`src/rtl/pipe_pkg.sv`:
```
// Shared pipeline types for the RV64 5-stage core.
// ALU op encodings, the ID/EX control bundle and the x0 index.
package pipe_pkg;

    localparam logic [1:0] ALUOP_ITYPE  = 2'b00;
    localparam logic [1:0] ALUOP_STORE  = 2'b01;
    localparam logic [1:0] ALUOP_BRANCH = 2'b10;
    localparam logic [1:0] ALUOP_RTYPE  = 2'b11;

    localparam logic [4:0] X0 = 5'd0;

    typedef struct packed {
        logic       regWrite;
        logic       memRead;
        logic       memWrite;
        logic       memToReg;
        logic       aluSrc;
        logic       branch;
        logic [1:0] aluOp;
        logic [2:0] func3;
        logic [6:0] func7;
    } ctrl_t;

endpackage

```
`src/rtl/load_use_detect.sv`:
```
// Load-use hazard check between the load sitting in EX and the
// instruction in ID; also reused by the forwarding unit.
module load_use_detect
    import pipe_pkg::*;
(
    input  logic       i_ex_valid,
    input  logic       i_ex_mem_read,
    input  logic [4:0] i_ex_rd,
    input  logic       i_id_valid,
    input  logic       i_id_uses_rs1,
    input  logic       i_id_uses_rs2,
    input  logic [4:0] i_id_rs1,
    input  logic [4:0] i_id_rs2,
    output logic       o_haz
);

    logic ex_load;
    logic hit_rs1;
    logic hit_rs2;

    assign ex_load = i_ex_valid & i_ex_mem_read & (i_ex_rd != X0);
    assign hit_rs1 = i_id_uses_rs1 & (i_id_rs1 == i_ex_rd);
    assign hit_rs2 = i_id_uses_rs2 & (i_id_rs2 == i_ex_rd);
    assign o_haz   = ex_load & i_id_valid & (hit_rs1 | hit_rs2);

endmodule

```
`src/rtl/id_ex_stage.sv`:
```
// ID/EX pipeline register with load-use stall, branch flush,
// downstream hold and saturating bubble/flush counters.
module id_ex_stage
    import pipe_pkg::*;
#(
    parameter int XLEN  = 64,
    parameter int CNT_W = 16
) (
    input  logic             i_clk,
    input  logic             i_rst_n,
    input  logic             i_valid,
    input  logic             i_hold,
    input  logic             i_flush,
    input  logic             i_regWrite,
    input  logic             i_memRead,
    input  logic             i_memWrite,
    input  logic             i_memToReg,
    input  logic             i_aluSrc,
    input  logic             i_branch,
    input  logic [1:0]       i_aluOp,
    input  logic [2:0]       i_func3,
    input  logic [6:0]       i_func7,
    input  logic             i_uses_rs1,
    input  logic             i_uses_rs2,
    input  logic [4:0]       i_rs1,
    input  logic [4:0]       i_rs2,
    input  logic [4:0]       i_rd,
    input  logic [XLEN-1:0]  i_rs1_data,
    input  logic [XLEN-1:0]  i_rs2_data,
    input  logic [XLEN-1:0]  i_imm,
    input  logic [XLEN-1:0]  i_pc,
    output logic             o_stall,
    output logic             o_valid,
    output logic             o_regWrite,
    output logic             o_memRead,
    output logic             o_memWrite,
    output logic             o_memToReg,
    output logic             o_aluSrc,
    output logic             o_branch,
    output logic [1:0]       o_aluOp,
    output logic [2:0]       o_func3,
    output logic [6:0]       o_func7,
    output logic [4:0]       o_rs1,
    output logic [4:0]       o_rs2,
    output logic [4:0]       o_rd,
    output logic [XLEN-1:0]  o_rs1_data,
    output logic [XLEN-1:0]  o_rs2_data,
    output logic [XLEN-1:0]  o_imm,
    output logic [XLEN-1:0]  o_pc,
    output logic [CNT_W-1:0] o_bubble_cnt,
    output logic [CNT_W-1:0] o_flush_cnt
);

    ctrl_t ctrl_d;
    ctrl_t ctrl_q;
    logic  haz;
    logic  bubble;

    load_use_detect u_lud (
        .i_ex_valid    (o_valid),
        .i_ex_mem_read (ctrl_q.memRead),
        .i_ex_rd       (o_rd),
        .i_id_valid    (i_valid),
        .i_id_uses_rs1 (i_uses_rs1),
        .i_id_uses_rs2 (i_uses_rs2),
        .i_id_rs1      (i_rs1),
        .i_id_rs2      (i_rs2),
        .o_haz         (haz)
    );

    assign o_stall = i_hold | (haz & ~i_flush);
    assign bubble  = i_flush | haz | ~i_valid;

    assign ctrl_d = '{
        regWrite: i_regWrite,
        memRead:  i_memRead,
        memWrite: i_memWrite,
        memToReg: i_memToReg,
        aluSrc:   i_aluSrc,
        branch:   i_branch,
        aluOp:    i_aluOp,
        func3:    i_func3,
        func7:    i_func7
    };

    always_ff @(posedge i_clk or negedge i_rst_n) begin
        if (!i_rst_n) begin
            o_valid      <= 1'b0;
            ctrl_q       <= '0;
            o_rs1        <= '0;
            o_rs2        <= '0;
            o_rd         <= '0;
            o_rs1_data   <= '0;
            o_rs2_data   <= '0;
            o_imm        <= '0;
            o_pc         <= '0;
            o_bubble_cnt <= '0;
            o_flush_cnt  <= '0;
        end else if (!i_hold) begin
            // Bubbles are all-zero so EX sees deterministic contents
            if (bubble) begin
                o_valid    <= 1'b0;
                ctrl_q     <= '0;
                o_rs1      <= '0;
                o_rs2      <= '0;
                o_rd       <= '0;
                o_rs1_data <= '0;
                o_rs2_data <= '0;
                o_imm      <= '0;
                o_pc       <= '0;
            end else begin
                o_valid    <= 1'b1;
                ctrl_q     <= ctrl_d;
                o_rs1      <= i_rs1;
                o_rs2      <= i_rs2;
                o_rd       <= i_rd;
                o_rs1_data <= i_rs1_data;
                o_rs2_data <= i_rs2_data;
                o_imm      <= i_imm;
                o_pc       <= i_pc;
            end
            if (i_flush) begin
                if (o_flush_cnt != '1)
                    o_flush_cnt <= o_flush_cnt + CNT_W'(1);
            end else if (haz) begin
                if (o_bubble_cnt != '1)
                    o_bubble_cnt <= o_bubble_cnt + CNT_W'(1);
            end
        end
    end

    assign o_regWrite = ctrl_q.regWrite;
    assign o_memRead  = ctrl_q.memRead;
    assign o_memWrite = ctrl_q.memWrite;
    assign o_memToReg = ctrl_q.memToReg;
    assign o_aluSrc   = ctrl_q.aluSrc;
    assign o_branch   = ctrl_q.branch;
    assign o_aluOp    = ctrl_q.aluOp;
    assign o_func3    = ctrl_q.func3;
    assign o_func7    = ctrl_q.func7;

endmodule

```
`config.mk`:
```
export PLATFORM = ihp-sg13g2
export DESIGN_NAME = id_ex_stage
export DESIGN_NICKNAME = d
export VERILOG_FILES = /design/src/rtl/pipe_pkg.sv /design/src/rtl/load_use_detect.sv /design/src/rtl/id_ex_stage.sv
export SDC_FILE = /design/constraint.sdc
export NUM_CORES = 1
export LEC_CHECK = 0
export BUFFER_PORTS_ARGS = -buffer_cell sg13g2_buf_4
export CAP_MARGIN = 20
export CORE_AREA = 20 20 179 339
export CTS_CLUSTER_SIZE = 4
export DETAILED_ROUTE_END_ITERATION = 10
export DIE_AREA = 0 0 199 359
export HOLD_SLACK_MARGIN = 0.08
export PLACE_DENSITY = 0.91
export SETUP_SLACK_MARGIN = 0.02
export SYNTH_ARGS = -nofsm -noshare
export SYNTH_HDL_FRONTEND = slang
export SYNTH_SLANG_ARGS = --single-unit
```
`constraint.sdc`:
```
create_clock -name i_clk -period 4.2 [get_ports i_clk]
set_clock_uncertainty 0.15 [all_clocks]
set_input_delay 0.84 -clock i_clk [delete_from_list [all_inputs] [get_ports i_clk]]
set_output_delay 0.84 -clock i_clk [all_outputs]
set_load 0.01 [all_outputs]
```
==> results.md, run 1 <==
- The number of nets in the synthesized netlist is 1681.
- The final reports fail on fanout limit.
- Entering global routing, the biggest net connects 17 pins.
- The final layout contains 2482 nets.
- The first detailed-routing pass took 5 iterations.
- The cell at the root of the clock tree is sg13g2_buf_16.
- Of the total synthesized cell area, the portion taken by XOR and XNOR cells is 0.0217.
- Buffers inserted during clock tree synthesis total between 90 and 100.
- The number of cells after detailed placement is around 2.1k.
- The maximum resistive drop on vdd is 0.00798 V.
- The first global-routing pass estimated 118000 um of wire.
- Dividing total power by cell area gives a power density of roughly 270 nW/um^2.
- The post-layout minimum cycle time is 3010 ps.
- The number of DRC markers after the initial detailed-route iteration is 1159.
- The effective utilization at floorplan is 0.498.
- The ratio of cells with drive above 1 in the final layout is 0.339.
- The number of core rows is just over 80.
- The min-delay analysis places its worst path in the category reg2reg.
- Once detail routing completed, the nets flagged for antenna violations numbered 0.
- In this run, synthesis produced a sequential element count of 322.
- The design draws about 10 mW.
- Post-CTS repair changed the size of 0 cells.
- The critical path is of the in2out type.
- Setup violations remaining at the end of the flow were counted as 0.
- The cell leakage power is 1200 nW.
- The setup TNS is 0 ps.
- The area fraction in compound gates after synthesis is 0.110.
- The peak fanout along the critical path is 7.
- The number of input and output port buffers inserted is 618.
- After detailed routing, the total wire length is 83600 um.
- 0 antenna diodes ended up in the layout.
- The number of library cell types mapped by synthesis is 31.
- Measured against its own limit, the worst slew margin works out to 0.797.
- The pre-CTS worst setup slack is 1060 ps.
- Summed over all instances, the cell type with the most area after synthesis is sg13g2_dfrbpq_1.
- The count of non-filler cells in the finished layout is 2200.
- In the finished design, the share of the clock period the worst path needs comes to 0.716.
- The per-cell via count in the routed design is 6.19.
- The number of global-route vias before repair is about 13k.
- Pin placement for this block handled 619 I/O pins.
- The total vias in the final route is 13.6k.
- The height of the die is 359 um.
- The number of endpoints with negative hold slack in the final report was 0.
- The endpoint required time on the critical path is between 3000 and 4000 ps.
- No sink is reached through more buffers than the 3 on the longest clock path.
- The share of the Yosys chip area taken by registers is 0.637.
- The count of final max-slew check failures is 0.
- The TritonCTS clock tree is done.
- The number of max-fanout violations in the final report is 1.
- The area growth from synthesis to layout is 56.6%.
- Measured against the total synthesized area, the mux share comes to 0.000733.
- Of the total synthesized cell area, the portion taken by AND, OR, NAND and NOR gates is 0.116.
- The library cell used most frequently in the layout, excluding fill and tap cells, is sg13g2_buf_4.
- The library cells used most frequently in the layout, excluding fill and tap cells, are sg13g2_buf_4, sg13g2_dfrbpq_1, sg13g2_nand2_1.
- The clock net in this run drives a total of 322 sinks.
- Post-CTS timing repair inserted 0 buffers for setup.
- The number of fillers in the final layout is 1502.
- The HPWL reported at the end of detailed placement is 60700 um.
- The maximum level of the CTS H-tree is 4.
- Sorting the synthesized cells by area gives the leading types as sg13g2_dfrbpq_1, sg13g2_o21ai_1, sg13g2_nand2_1.
- Summing every instance area after synthesis gives 24800 um^2.
- Setup repair after global routing left no endpoint under its margin.
- Synthesis handed over a netlist of 1385 instances.
- The hold buffer count at CTS is 0.
- STA classifies the critical path endpoint as an output pin.
- Measured along the x axis, the die boundary spans slightly below 200 um.
- Dividing the detail-routed wire length by the instance count gives 38.0 um.
- The area fraction of the dominant cell type after synthesis is 0.637.
- Across every metal layer, demand over resource in global routing totals 0.152.
- After global routing the overflow that remains totals 0.
- The combinational family with the most area after synthesis is simple AND/OR/NAND/NOR gates.
- STA classifies the critical path startpoint as an input pin.
- The full die area is roughly 71000 um^2.
- The number of warnings reported in the yosys synthesis log is 1.
- The peak clock frequency supported by timing is 333 MHz.
- The clock-pin transition on the worst setup and hold timing paths is 20 ps.
- The number of maximum-capacitance constraint violations is 0.
- The tap cell instance count is 0.
- The number of antenna violations at the first check in global routing is 0.
- The run finished, with violations left.
- At the end of routability-driven placement, the weighted congestion stood at 0.695.
- The area of the placeable core is 49700 um^2.
- The clock latency at the later pin of the worst-skew pair is around 320 ps.
- Once routing completed, OpenROAD measured the worst setup slack at 1190 ps.
- The post-route DRC violation count is 0.
- The slew of the pin with the lowest slew margin is 508 ps.
- The arrival time reported for the critical path endpoint is 2020 ps.
- The average instance area after synthesis is 17.9 um^2.
==> synthesized netlist by cell type <==
master,number
sg13g2_nand2b_1,4
sg13g2_buf_4,10
sg13g2_a21oi_1,3
sg13g2_buf_8,13
sg13g2_xor2_1,18
sg13g2_xnor2_1,19
sg13g2_nand2_1,300
sg13g2_buf_2,3
sg13g2_or4_1,3
sg13g2_o21ai_1,291
sg13g2_buf_1,34
sg13g2_nor2_1,4
sg13g2_nand3_1,7
sg13g2_dfrbpq_1,322
sg13g2_mux2_1,1
sg13g2_nand4_1,7
sg13g2_and2_1,4
sg13g2_a22oi_1,1
sg13g2_buf_16,11
sg13g2_or2_1,1
sg13g2_nor3_2,1
sg13g2_a21o_1,3
sg13g2_nand3b_1,4
sg13g2_nor4_2,6
sg13g2_nor2b_1,4
sg13g2_nor4_1,7
sg13g2_nor2_2,1
sg13g2_or3_1,1
sg13g2_nor3_1,5
sg13g2_inv_1,295
sg13g2_and4_1,2
==> layout make-up <==
cell class                 count  area [um^2]  share of cell area
clock buffer                 113         5130               0.132
clock inverter                 1         7.26            0.000187
multi-input combinational    697         6150               0.159
timing repair buffer         772        10100               0.261
inverter                     295         1610              0.0414
sequential                   322        15800               0.407
==> layer usage <==
metal / vias up / wire (um) / global-route usage / share of wire
Metal1: 6161 / - / - / -
Metal2: 6639 / 42500 / 0.399 / 0.51
Metal3: 800 / 35000 / 0.218 / 0.42
Metal4: 17 / 5970 / 0.0139 / 0.071
Metal5: - / 60 / 0 / 0.00072
==> critical path, cell delays in order <==
cell	delay (ps)
sg13g2_buf_4	70
sg13g2_xor2_1	110
sg13g2_nor4_2	160
sg13g2_a22oi_1	240
sg13g2_buf_1	210
sg13g2_nor2_1	130
sg13g2_a21o_1	150
sg13g2_buf_4	100
==> worst paths after layout <==
kind                                            start                          to  slack [ps]  cells after the start
setup / recovery                             i_rs1[2]                     o_stall        1190                      8
min in group asynchronous                     i_rst_n  o_rs1_data[36]$_DFFE_PN0N_         760                      2
max in group asynchronous                     i_rst_n  o_flush_cnt[2]$_DFFE_PN0P_        2090                      6
setup reg to reg                  o_rd[4]$_DFFE_PN0N_  o_rs2_data[57]$_DFFE_PN0N_        1540                     10
hold / removal             o_rs2_data[54]$_DFFE_PN0N_  o_rs2_data[54]$_DFFE_PN0N_         140                      2
hold reg to reg            o_rs2_data[54]$_DFFE_PN0N_  o_rs2_data[54]$_DFFE_PN0N_         140                      2
==> power by group <==
part	total (mW)	switching, mW	internal (mW)
logic	0.713	0.341	0.372
clock network	5.25	1.36	3.89
registers	4.48	0.101	4.38
total	10.4	1.80	8.64
==> sequential cells by signal, summed over array words and instances (netlist names), 2 cells and up <==
name,flops
o_pc,64
o_aluOp,2
o_func3,3
o_func7,7
o_rs2_data,64
o_rs1_data,64
o_rd,5
o_bubble_cnt,16
o_flush_cnt,16
o_imm,64
o_rs2,5
o_rs1,5
==> per-stage QoR <==
stage	hold WS, ps	area [um^2]	utilization
CTS	140	38800	0.780
detailed placement	134	33600	0.677
finish	138	38800	0.780
global route	153	38800	0.780
global placement	130	33600	0.677
floorplan	141	24800	-
==> cell families after synthesis <==
| logic type | after synthesis |
|---|---|
| flip-flops | 322 |
| buffers and inverters | 366 |
| XOR/XNOR | 37 |
| multiplexers | 1 |
| AO/OA/AOI/OAI | 298 |
| AND/OR/NAND/NOR | 361 |
Note: power is estimated with default switching activity, not from simulation.
==> inputs of run 2 (changes only) <==
--- a/config.mk
+++ b/config.mk
@@ -5,14 +5,15 @@
 export SDC_FILE = /design/constraint.sdc
 export NUM_CORES = 1
 export LEC_CHECK = 0
+export ABC_AREA = 1
 export BUFFER_PORTS_ARGS = -buffer_cell sg13g2_buf_4
 export CAP_MARGIN = 20
-export CORE_AREA = 20 20 179 339
+export CORE_AREA = 20 20 180 341
 export CTS_CLUSTER_SIZE = 4
 export DETAILED_ROUTE_END_ITERATION = 10
-export DIE_AREA = 0 0 199 359
+export DIE_AREA = 0 0 200 361
 export HOLD_SLACK_MARGIN = 0.08
-export PLACE_DENSITY = 0.91
+export PLACE_DENSITY = 0.9
 export SETUP_SLACK_MARGIN = 0.02
 export SYNTH_ARGS = -nofsm -noshare
 export SYNTH_HDL_FRONTEND = slang
==> constraint.sdc (replaced) <==
create_clock -name i_clk -period 2.95 [get_ports i_clk]
set_clock_uncertainty 0.15 [all_clocks]
set_input_delay 0.59 -clock i_clk [delete_from_list [all_inputs] [get_ports i_clk]]
set_output_delay 0.59 -clock i_clk [all_outputs]
set_load 0.01 [all_outputs]
==> run 2 against run 1 <==
Net effect:
- the flow still finishes with violations (fanout limit)
- sequential cell count unchanged
- area after synthesis down 0.72%
- count of clock-buffer cells in the layout stayed put
- first-iteration DRC count is 11% higher
- final cell count increased by 4.3%
- cell area is 1.4% higher
- critical endpoint is now o_flush_cnt[2]$_DFFE_PN0P_
- highest routed layer unchanged
==> results.md, run 2 <==
- Counting instances in the post-synthesis netlist gives the leading cell types as sg13g2_nand2_1, sg13g2_dfrbpq_1, sg13g2_inv_1.
- The number of maximum-capacitance constraint violations is 0 (unchanged).
- The number of buffers inserted to repair setup after CTS is 0 (unchanged).
- The peak fanout along the critical path came to 8 (+1).
- The maximum number of pins on one net before global-route repair is 17 (unchanged).
- The average instance area after synthesis was 16.7 um^2 (-6.6%).
- The number of gates given a new drive strength after cts came to 0 (unchanged).
- The cell with the most instances after synthesis is sg13g2_nand2_1.
- The fraction of power consumed by combinational cells is 0.069 (about the same).
- The switching share of power is 0.175 (+0.00195).
- The number of nets in the synthesized netlist is 1769 (+5.2%).
- The arrival time reported for the critical path endpoint is 2790 ps (+770 ps).
- The full die area was 72200 um^2 (+1.1%).
- The total clock buffers created by CTS is 98 (unchanged).
- The cell internal power dissipation is 12.3 mW (+42%).
- The register area came to 15800 um^2 (unchanged).
- The instance area at placement is 34200 um^2 (+1.6%).
- Relative to the synthesized area, the layout overhead comes to 60.0%.
- The startpoint of the worst hold path is o_rs2_data[62]$_DFFE_PN0N_.
- The worst setup path is captured at a register.
- The total standard cell area after synthesis is 24600 um^2 (-0.72%).
- The number of nets in the finished design is 2577 (+3.8%).
- The maximum resistive drop on vdd came to 0.00708 V (-11%).
- Setup repair after global routing left no endpoint under its margin.
- The final weighted congestion of routability-driven global placement is 0.668 (-4.0%).
- The remaining number of nets flagged by the antenna check after routing is 0 (unchanged).
- The slew of the pin with the lowest slew margin came to 532 ps (+23.4 ps).
- The most critical setup path has its startpoint at o_flush_cnt[0]$_DFFE_PN0P_.
- The top cell types in the final layout, fill and taps aside, are sg13g2_buf_4, sg13g2_nand2_1, sg13g2_dfrbpq_1.
- The routed wire length is 89600 um (+7.2%).
- The Metal4 wire length was 8010 um (+34%).
- The final reports fail on fanout limit.
- The per-cell via count in the routed design is 6.34 (+2.4%).
- The synthesized flop and latch total came to 322 (unchanged).
- In this run the worst hold path is classified as reg2reg.
- The kind of launch point of the worst setup path is a register.
- The smallest hold slack is 141 ps (+3.33 ps).
- The most common cell after layout, fill and taps aside is sg13g2_buf_4.
- The total vias in the final route is 14.5k (+6.8%).
- The hold buffer count at CTS is 0 (unchanged).
- The wire length per cell is 39.1 um (+2.8%).
- The iteration count of the initial detailed-routing pass came to 5 (unchanged).
- The TritonCTS clock tree is done.
- The area of the placeable core is 50800 um^2 (+2.1%).
- The area fraction of the dominant cell type after synthesis is 0.642 (+0.00461).
- The clock-pin transition on the worst setup and hold timing paths is 20 ps (about the same).
- The HPWL reported at the end of detailed placement is 62700 um (+3.2%).
- The wire length on Metal3 is 38100 um (+8.8%).
- The clock network fraction of total power is 0.504 (about the same).
- The cell leakage power was 1230 nW (+3.0%).
- The cell sitting at the root of the clock tree is a sg13g2_buf_16.
- The clock latency at the later pin of the worst-skew pair was 330 ps (about the same).
- The setup TNS is 0 ps (unchanged).
- The count of antenna diodes in the layout is 0 (unchanged).
- The number of core rows is 84 (+1.2%).
- The count of final max-slew check failures was 0 (unchanged).
- The commonest register cell after synthesis is sg13g2_dfrbpq_1.
- The final instance area was 39300 um^2 (+1.4%).
- The setup slack of the critical path after layout is 202 ps (-992 ps).
- The number of DRC markers after the initial detailed-route iteration is 1287 (+11%).
- The height of the die was 361 um (+0.56%).
- Based on the critical path, the design can be clocked at up to ~360 MHz.
- The power density over the cells is 378 nW/um^2 (+40%).
- The final count of negative-setup-slack endpoints is 0 (unchanged).
- The count of mapped cells out of synthesis is 1473 (+6.4%).
- The most area-hungry cell type in the Yosys netlist is sg13g2_dfrbpq_1.
- The post-route DRC violation count is 0 (unchanged).
- The power after layout was 14.9 mW (+42%).
- The switching component of the power came to 2.60 mW (+44%).
- The number of fillers in the final layout is 1556 (+3.6%).
- The number of max-fanout violations in the final report was 1 (unchanged).
- The flow ran to the end, but the final reports show violations.
- The number of library cell types mapped by synthesis is 23 (-26%).
- The pre-CTS worst setup slack is 308 ps (-749 ps).
- The total clock sinks is 322 (unchanged).
- The maximum level of the CTS H-tree came to 4 (unchanged).
- The worst-case headroom to the max-slew limit came to 0.788 (-0.00932).
- The sum of overflow across all layers after global routing came to 0 (unchanged).
- The first-pass GRT wire length is 126000 um (+6.7%).
- The horizontal extent of the die is 200 um (+0.50%).
- The global router's overall resource usage is 0.160 (+0.00733).
- The number of global-route vias before repair is 14.2k (+6.6%).
- The ratio of cells with drive above 1 in the final layout is 0.337 (-0.00184).
- The reg-to-reg critical path startpoint is o_flush_cnt[0]$_DFFE_PN0P_.
- The number of buffers on the longest clock path is 3 (unchanged).
- The number of input and output port buffers inserted is 618 (unchanged).
- By area the synthesized netlist is led by sg13g2_dfrbpq_1, sg13g2_o21ai_1, sg13g2_nand2_1.
- The endpoint required time on the critical path is 2990 ps (-220 ps).
- The routed length on Metal2 is 43200 um (+1.5%).
- The multi-input logic area was 6520 um^2 (+6.1%).
- The sequential cell fraction of total power is 0.427 (-0.002).
- Dividing the final minimum period by the clock period gives 0.932.
- The I/O pin count is 619 (unchanged).
- The effective utilization at floorplan came to 0.484 (-0.0139).
- The number of endpoints with negative hold slack in the final report is 0 (unchanged).
- The number of antenna violations at the first check in global routing came to 0 (unchanged).
- The tap cell instance count came to 0 (unchanged).
- By startpoint and endpoint, the worst setup path is classified as reg2reg.
- The number of warnings reported in the yosys synthesis log is 1 (unchanged).
- The share of the yosys chip area belonging to registers is 0.642 (+0.00461).
- The post-layout minimum cycle time is roughly 2700 ps.
-- run 2: worst paths after layout --
path                                              endpoint  slack (ps)  depth (start not counted)
worst max-delay path            o_flush_cnt[2]$_DFFE_PN0P_         200                         11
min in group asynchronous        o_rs1_data[8]$_DFFE_PN0N_         500                          2
worst max register to register  o_flush_cnt[2]$_DFFE_PN0P_         200                         11
worst min register to register  o_rs2_data[62]$_DFFE_PN0N_         140                          2
max in group asynchronous            o_memRead$_DFFE_PN0N_        1310                          5
worst min-delay path            o_rs2_data[62]$_DFFE_PN0N_         140                          2
-- run 2: area by class of cell --
| cell class | instances | area share |
|---|---|---|
| Sequential cell | 322 | 0.401 |
| Timing Repair Buffer | 780 | 0.259 |
| Multi-Input combinational cell | 767 | 0.166 |
| Clock buffer | 113 | 0.130 |
| Inverter | 312 | 0.0432 |
| Clock inverter | 1 | 0.000185 |
-- run 2: cell families after synthesis --
kind of cell | Yosys count | synth area share
XOR/XNOR | 17 | 0.0100
buffers and inverters | 384 | 0.0927
AO/OA/AOI/OAI | 310 | 0.115
AND/OR/NAND/NOR | 440 | 0.140
flip-flops | 322 | 0.642
-- run 2: power by group through the flow --
stage | registers (mW) | clock network [mW] | logic (mW)
floorplan | 6.39 | 0 | 0.218
global placement | 6.36 | 0 | 0.935
detailed placement | 6.37 | 0 | 0.962
CTS | 6.34 | 7.48 | 1.01
global route | 6.36 | 7.68 | 1.08
finish | 6.35 | 7.50 | 1.02
-- run 2: routing by layer --
layer | up-vias | global-route usage | share of wire
Metal1 | 6437 | - | -
Metal2 | 7106 | 0.396 | 0.48
Metal3 | 974 | 0.233 | 0.42
Metal4 | 28 | 0.0264 | 0.089
Metal5 | - | 0.00132 | 0.0039
-- run 2: through the flow --
stage	utilization	instances
after floorplan	-	1473
after global placement	0.674	2180
after detailed placement	0.674	2181
after CTS	0.775	2295
after global routing	0.775	2295
final	0.775	2295
-- run 2: critical path, stage by stage (launching register included) --
cell             delay [ps]
sg13g2_dfrbpq_1         240
sg13g2_nand2_2          110
sg13g2_nor3_2           170
sg13g2_nand4_1          320
sg13g2_nor3_2           230
sg13g2_nand3_1          260
sg13g2_nor3_2           150
sg13g2_nand3_1          340
sg13g2_nand2_2          210
sg13g2_buf_1            270
sg13g2_nand2_1          100
sg13g2_nand2_1           70
==> inputs of run 3 (changes only) <==
==> constraint.sdc (replaced) <==
create_clock -name i_clk -period 2.95 [get_ports i_clk]
set_clock_uncertainty 0.15 [all_clocks]
set_input_delay 0.1475 -clock i_clk [delete_from_list [all_inputs] [get_ports i_clk]]
set_output_delay 0.1475 -clock i_clk [all_outputs]
set_load 0.01 [all_outputs]
==> run 3 against run 2 <==
Net effect:
- the run still ends with fanout limit unresolved
- via count up 23%
- worst setup slack lost 82 ps
- routed wire length up 30%
- highest routed layer unchanged
==> results.md, run 3 (same netlist as run 2, synthesis figures left out) <==
- The I/O pin count was 619 (unchanged).
- The routed wire length is 117000 um (+30%).
- The ratio of final minimum period to clock period is 0.959 (+0.0278).
- The pre-CTS worst setup slack came to 688 ps (+380 ps).
- The peak clock frequency supported by timing is 353 MHz (-2.9%).
- The clock-pin transition on the worst setup and hold timing paths came to 20 ps (about the same).
- TritonCTS built the clock tree.
- The sum of overflow across all layers after global routing is 0 (unchanged).
- The number of endpoints with negative hold slack in the final report is 0 (unchanged).
- The post-route DRC violation count is 0 (unchanged).
- Setup repair after global routing left no endpoint under its margin.
- The number of global-route vias before repair is 16.8k (+18%).
- In the layout the commonest cells are sg13g2_buf_4, sg13g2_nand2_1, sg13g2_dfrbpq_1.
- The ratio of cells with drive above 1 in the final layout was 0.298 (-0.0391).
- The number of buffers on the longest clock path is 3 (unchanged).
- In this run the worst hold path is classified as in2reg.
- The multi-input logic area is 6520 um^2 (unchanged).
- The effective utilization at floorplan is 0.484 (unchanged).
- The maximum resistive drop on vdd is 0.00408 V (-42%).
- The count of antenna diodes in the layout is 0 (unchanged).
- The number of input and output port buffers inserted is 618 (unchanged).
- The count of final max-slew check failures came to 0 (unchanged).
- The wire length per cell was 45.0 um (+15%).
- The final weighted congestion of routability-driven global placement is 0.675 (+1.1%).
- The endpoint kind of the worst setup timing path is a register.
- The height of the die came to 361 um (unchanged).
- Relative to the synthesized area, the layout overhead comes to 80.1%.
- The area of the placeable core came to 50800 um^2 (unchanged).
- The number of maximum-capacitance constraint violations was 0 (unchanged).
- The Metal4 wire length was 18100 um (+130%).
- The peak fanout along the critical path is 8 (unchanged).
- The arrival time reported for the critical path endpoint is 2880 ps (+90 ps).
- The setup TNS is 0 ps (unchanged).
- The number of max-fanout violations in the final report is 1 (unchanged).
- The maximum cell stage delay along the critical path is 380 ps (+40 ps).
- The cell depth of the worst hold path is 6 (+4).
- The power density over the cells is 349 nW/um^2 (-7.7%).
- The number of nets in the finished design is 2878 (+12%).
- The maximum level of the CTS H-tree came to 4 (unchanged).
- The setup slack of the critical path after layout is 120 ps (-82.0 ps).
- The full die area came to 72200 um^2 (unchanged).
- The path depth of the worst reg2reg path came to 12 (+1).
- The tap cell instance count came to 0 (unchanged).
- The critical path class is reg2reg.
- The endpoint required time on the critical path is 3000 ps (about the same).
- The worst-case register-to-register setup slack is 120 ps (-80 ps).
- The power after layout is 15.4 mW (+3.8%).
- The register area is 15800 um^2 (unchanged).
- The remaining number of nets flagged by the antenna check after routing is 0 (unchanged).
- The flow ran to the end, but the final reports show violations.
- The cell leakage power is 1070 nW (-13%).
- The post-route core utilization is 0.872 (+0.0971).
- The number of DRC markers after the initial detailed-route iteration is 2110 (+64%).
- Counting stages on the worst path, the most repeated cell is sg13g2_nand2_2.
- Leaving out fill and tap cells, the most frequent cell in the layout is sg13g2_buf_4.
- The final reports fail on fanout limit.
- The number of antenna violations at the first check in global routing is 0 (unchanged).
- The total clock buffers created by CTS is 98 (unchanged).
- The worst-case headroom to the max-slew limit was 0.847 (+0.0592).
- The number of core rows came to 84 (unchanged).
- The routed length on Metal2 was 51400 um (+19%).
- The per-cell via count in the routed design is 6.88 (+8.5%).
- The wire length on Metal3 came to 46200 um (+21%).
- The number of fillers in the final layout was 1038 (-33%).
- The iteration count of the initial detailed-routing pass was 5 (unchanged).
- STA classifies the critical path startpoint as a register.
- The horizontal extent of the die is 200 um (unchanged).
- The clock latency at the later pin of the worst-skew pair is 330 ps (about the same).
- The total clock sinks is 322 (unchanged).
- The slew of the pin with the lowest slew margin was 383 ps (-148 ps).
- The cell at the root of the clock tree is sg13g2_buf_16.
- The post-layout minimum cycle time is 2830 ps (+82.0 ps).
- The final count of negative-setup-slack endpoints is 0 (unchanged).
- The maximum number of pins on one net before global-route repair is 17 (unchanged).
- Among all stages on the critical path, the largest delay is contributed by sg13g2_nand3_1.
- The HPWL reported at the end of detailed placement came to 63100 um (+0.62%).
- The total vias in the final route is 17.9k (+23%).
- The global router's overall resource usage is 0.208 (+0.0477).
- Walking the worst path, the cells encountered are nand2_2 -> nor3_2 -> nand4_1 -> buf_2 -> nor3_2 -> nand3_1 -> nor3_2 -> nand3_1 -> nand2_2 -> buf_1 -> nand2_2 -> nand2_2.
- The number of gates given a new drive strength after cts is 0 (unchanged).
- The first-pass GRT wire length is 160000 um (+27%).
## run 3: area by class of cell
class	instances	share of cell area
flip-flops and latches	322	0.356
repair buffers	1081	0.342
multi-input cells	767	0.147
clock buffers	113	0.116
inverters	312	0.0384
clock inverters	1	0.000164
## run 3: what timing repair did
action / 4_1_cts / 5_1_grt
hold endpoints to repair: 293 / 0
setup endpoints to repair: 0 / 10
setup buffers: 0 / 2
hold buffers: 305 / 0
## run 3: metrics by stage
stage               std cells  instance area [um^2]  hold WS [ps]
finish                   2596                 44300           134
global route             2596                 44300           102
CTS                      2594                 44200          86.6
detailed placement       2175                 34100           134
global placement         2175                 34100           130
floorplan                1473                 24600          94.5
## run 3: final timing paths
check                                                     to                  startpoint
worst max-delay path              o_flush_cnt[9]$_DFFE_PN0P_  o_flush_cnt[0]$_DFFE_PN0P_
max in group asynchronous         o_rs2_data[30]$_DFFE_PN0N_                     i_rst_n
worst min register to register     o_rs1_data[4]$_DFFE_PN0N_   o_rs1_data[4]$_DFFE_PN0N_
worst min-delay path            o_bubble_cnt[14]$_DFFE_PN0P_                     i_valid
worst max register to register    o_flush_cnt[9]$_DFFE_PN0P_  o_flush_cnt[0]$_DFFE_PN0P_
min in group asynchronous               o_imm[1]$_DFFE_PN0N_                     i_rst_n
## run 3: report_power, final
| part | switching, mW | internal (mW) |
|---|---|---|
| combinational | 0.647 | 0.732 |
| clock | 2.15 | 5.54 |
| sequential | 0.150 | 6.22 |
## run 3: layer usage
layer / up-vias / GRT usage / part of all wire
Metal1: 7030 / - / -
Metal2: 8810 / 0.512 / 0.44
Metal3: 1927 / 0.280 / 0.40
Metal4: 90 / 0.0643 / 0.16
Metal5: - / 0.00191 / 0.0078
## run 3: critical path: cells and delay by family, from the launching register on
kind,cells,cell delay (ps)
DFF,1,250
and+or+nand+nor,10,1900
buffers and inverters,2,400
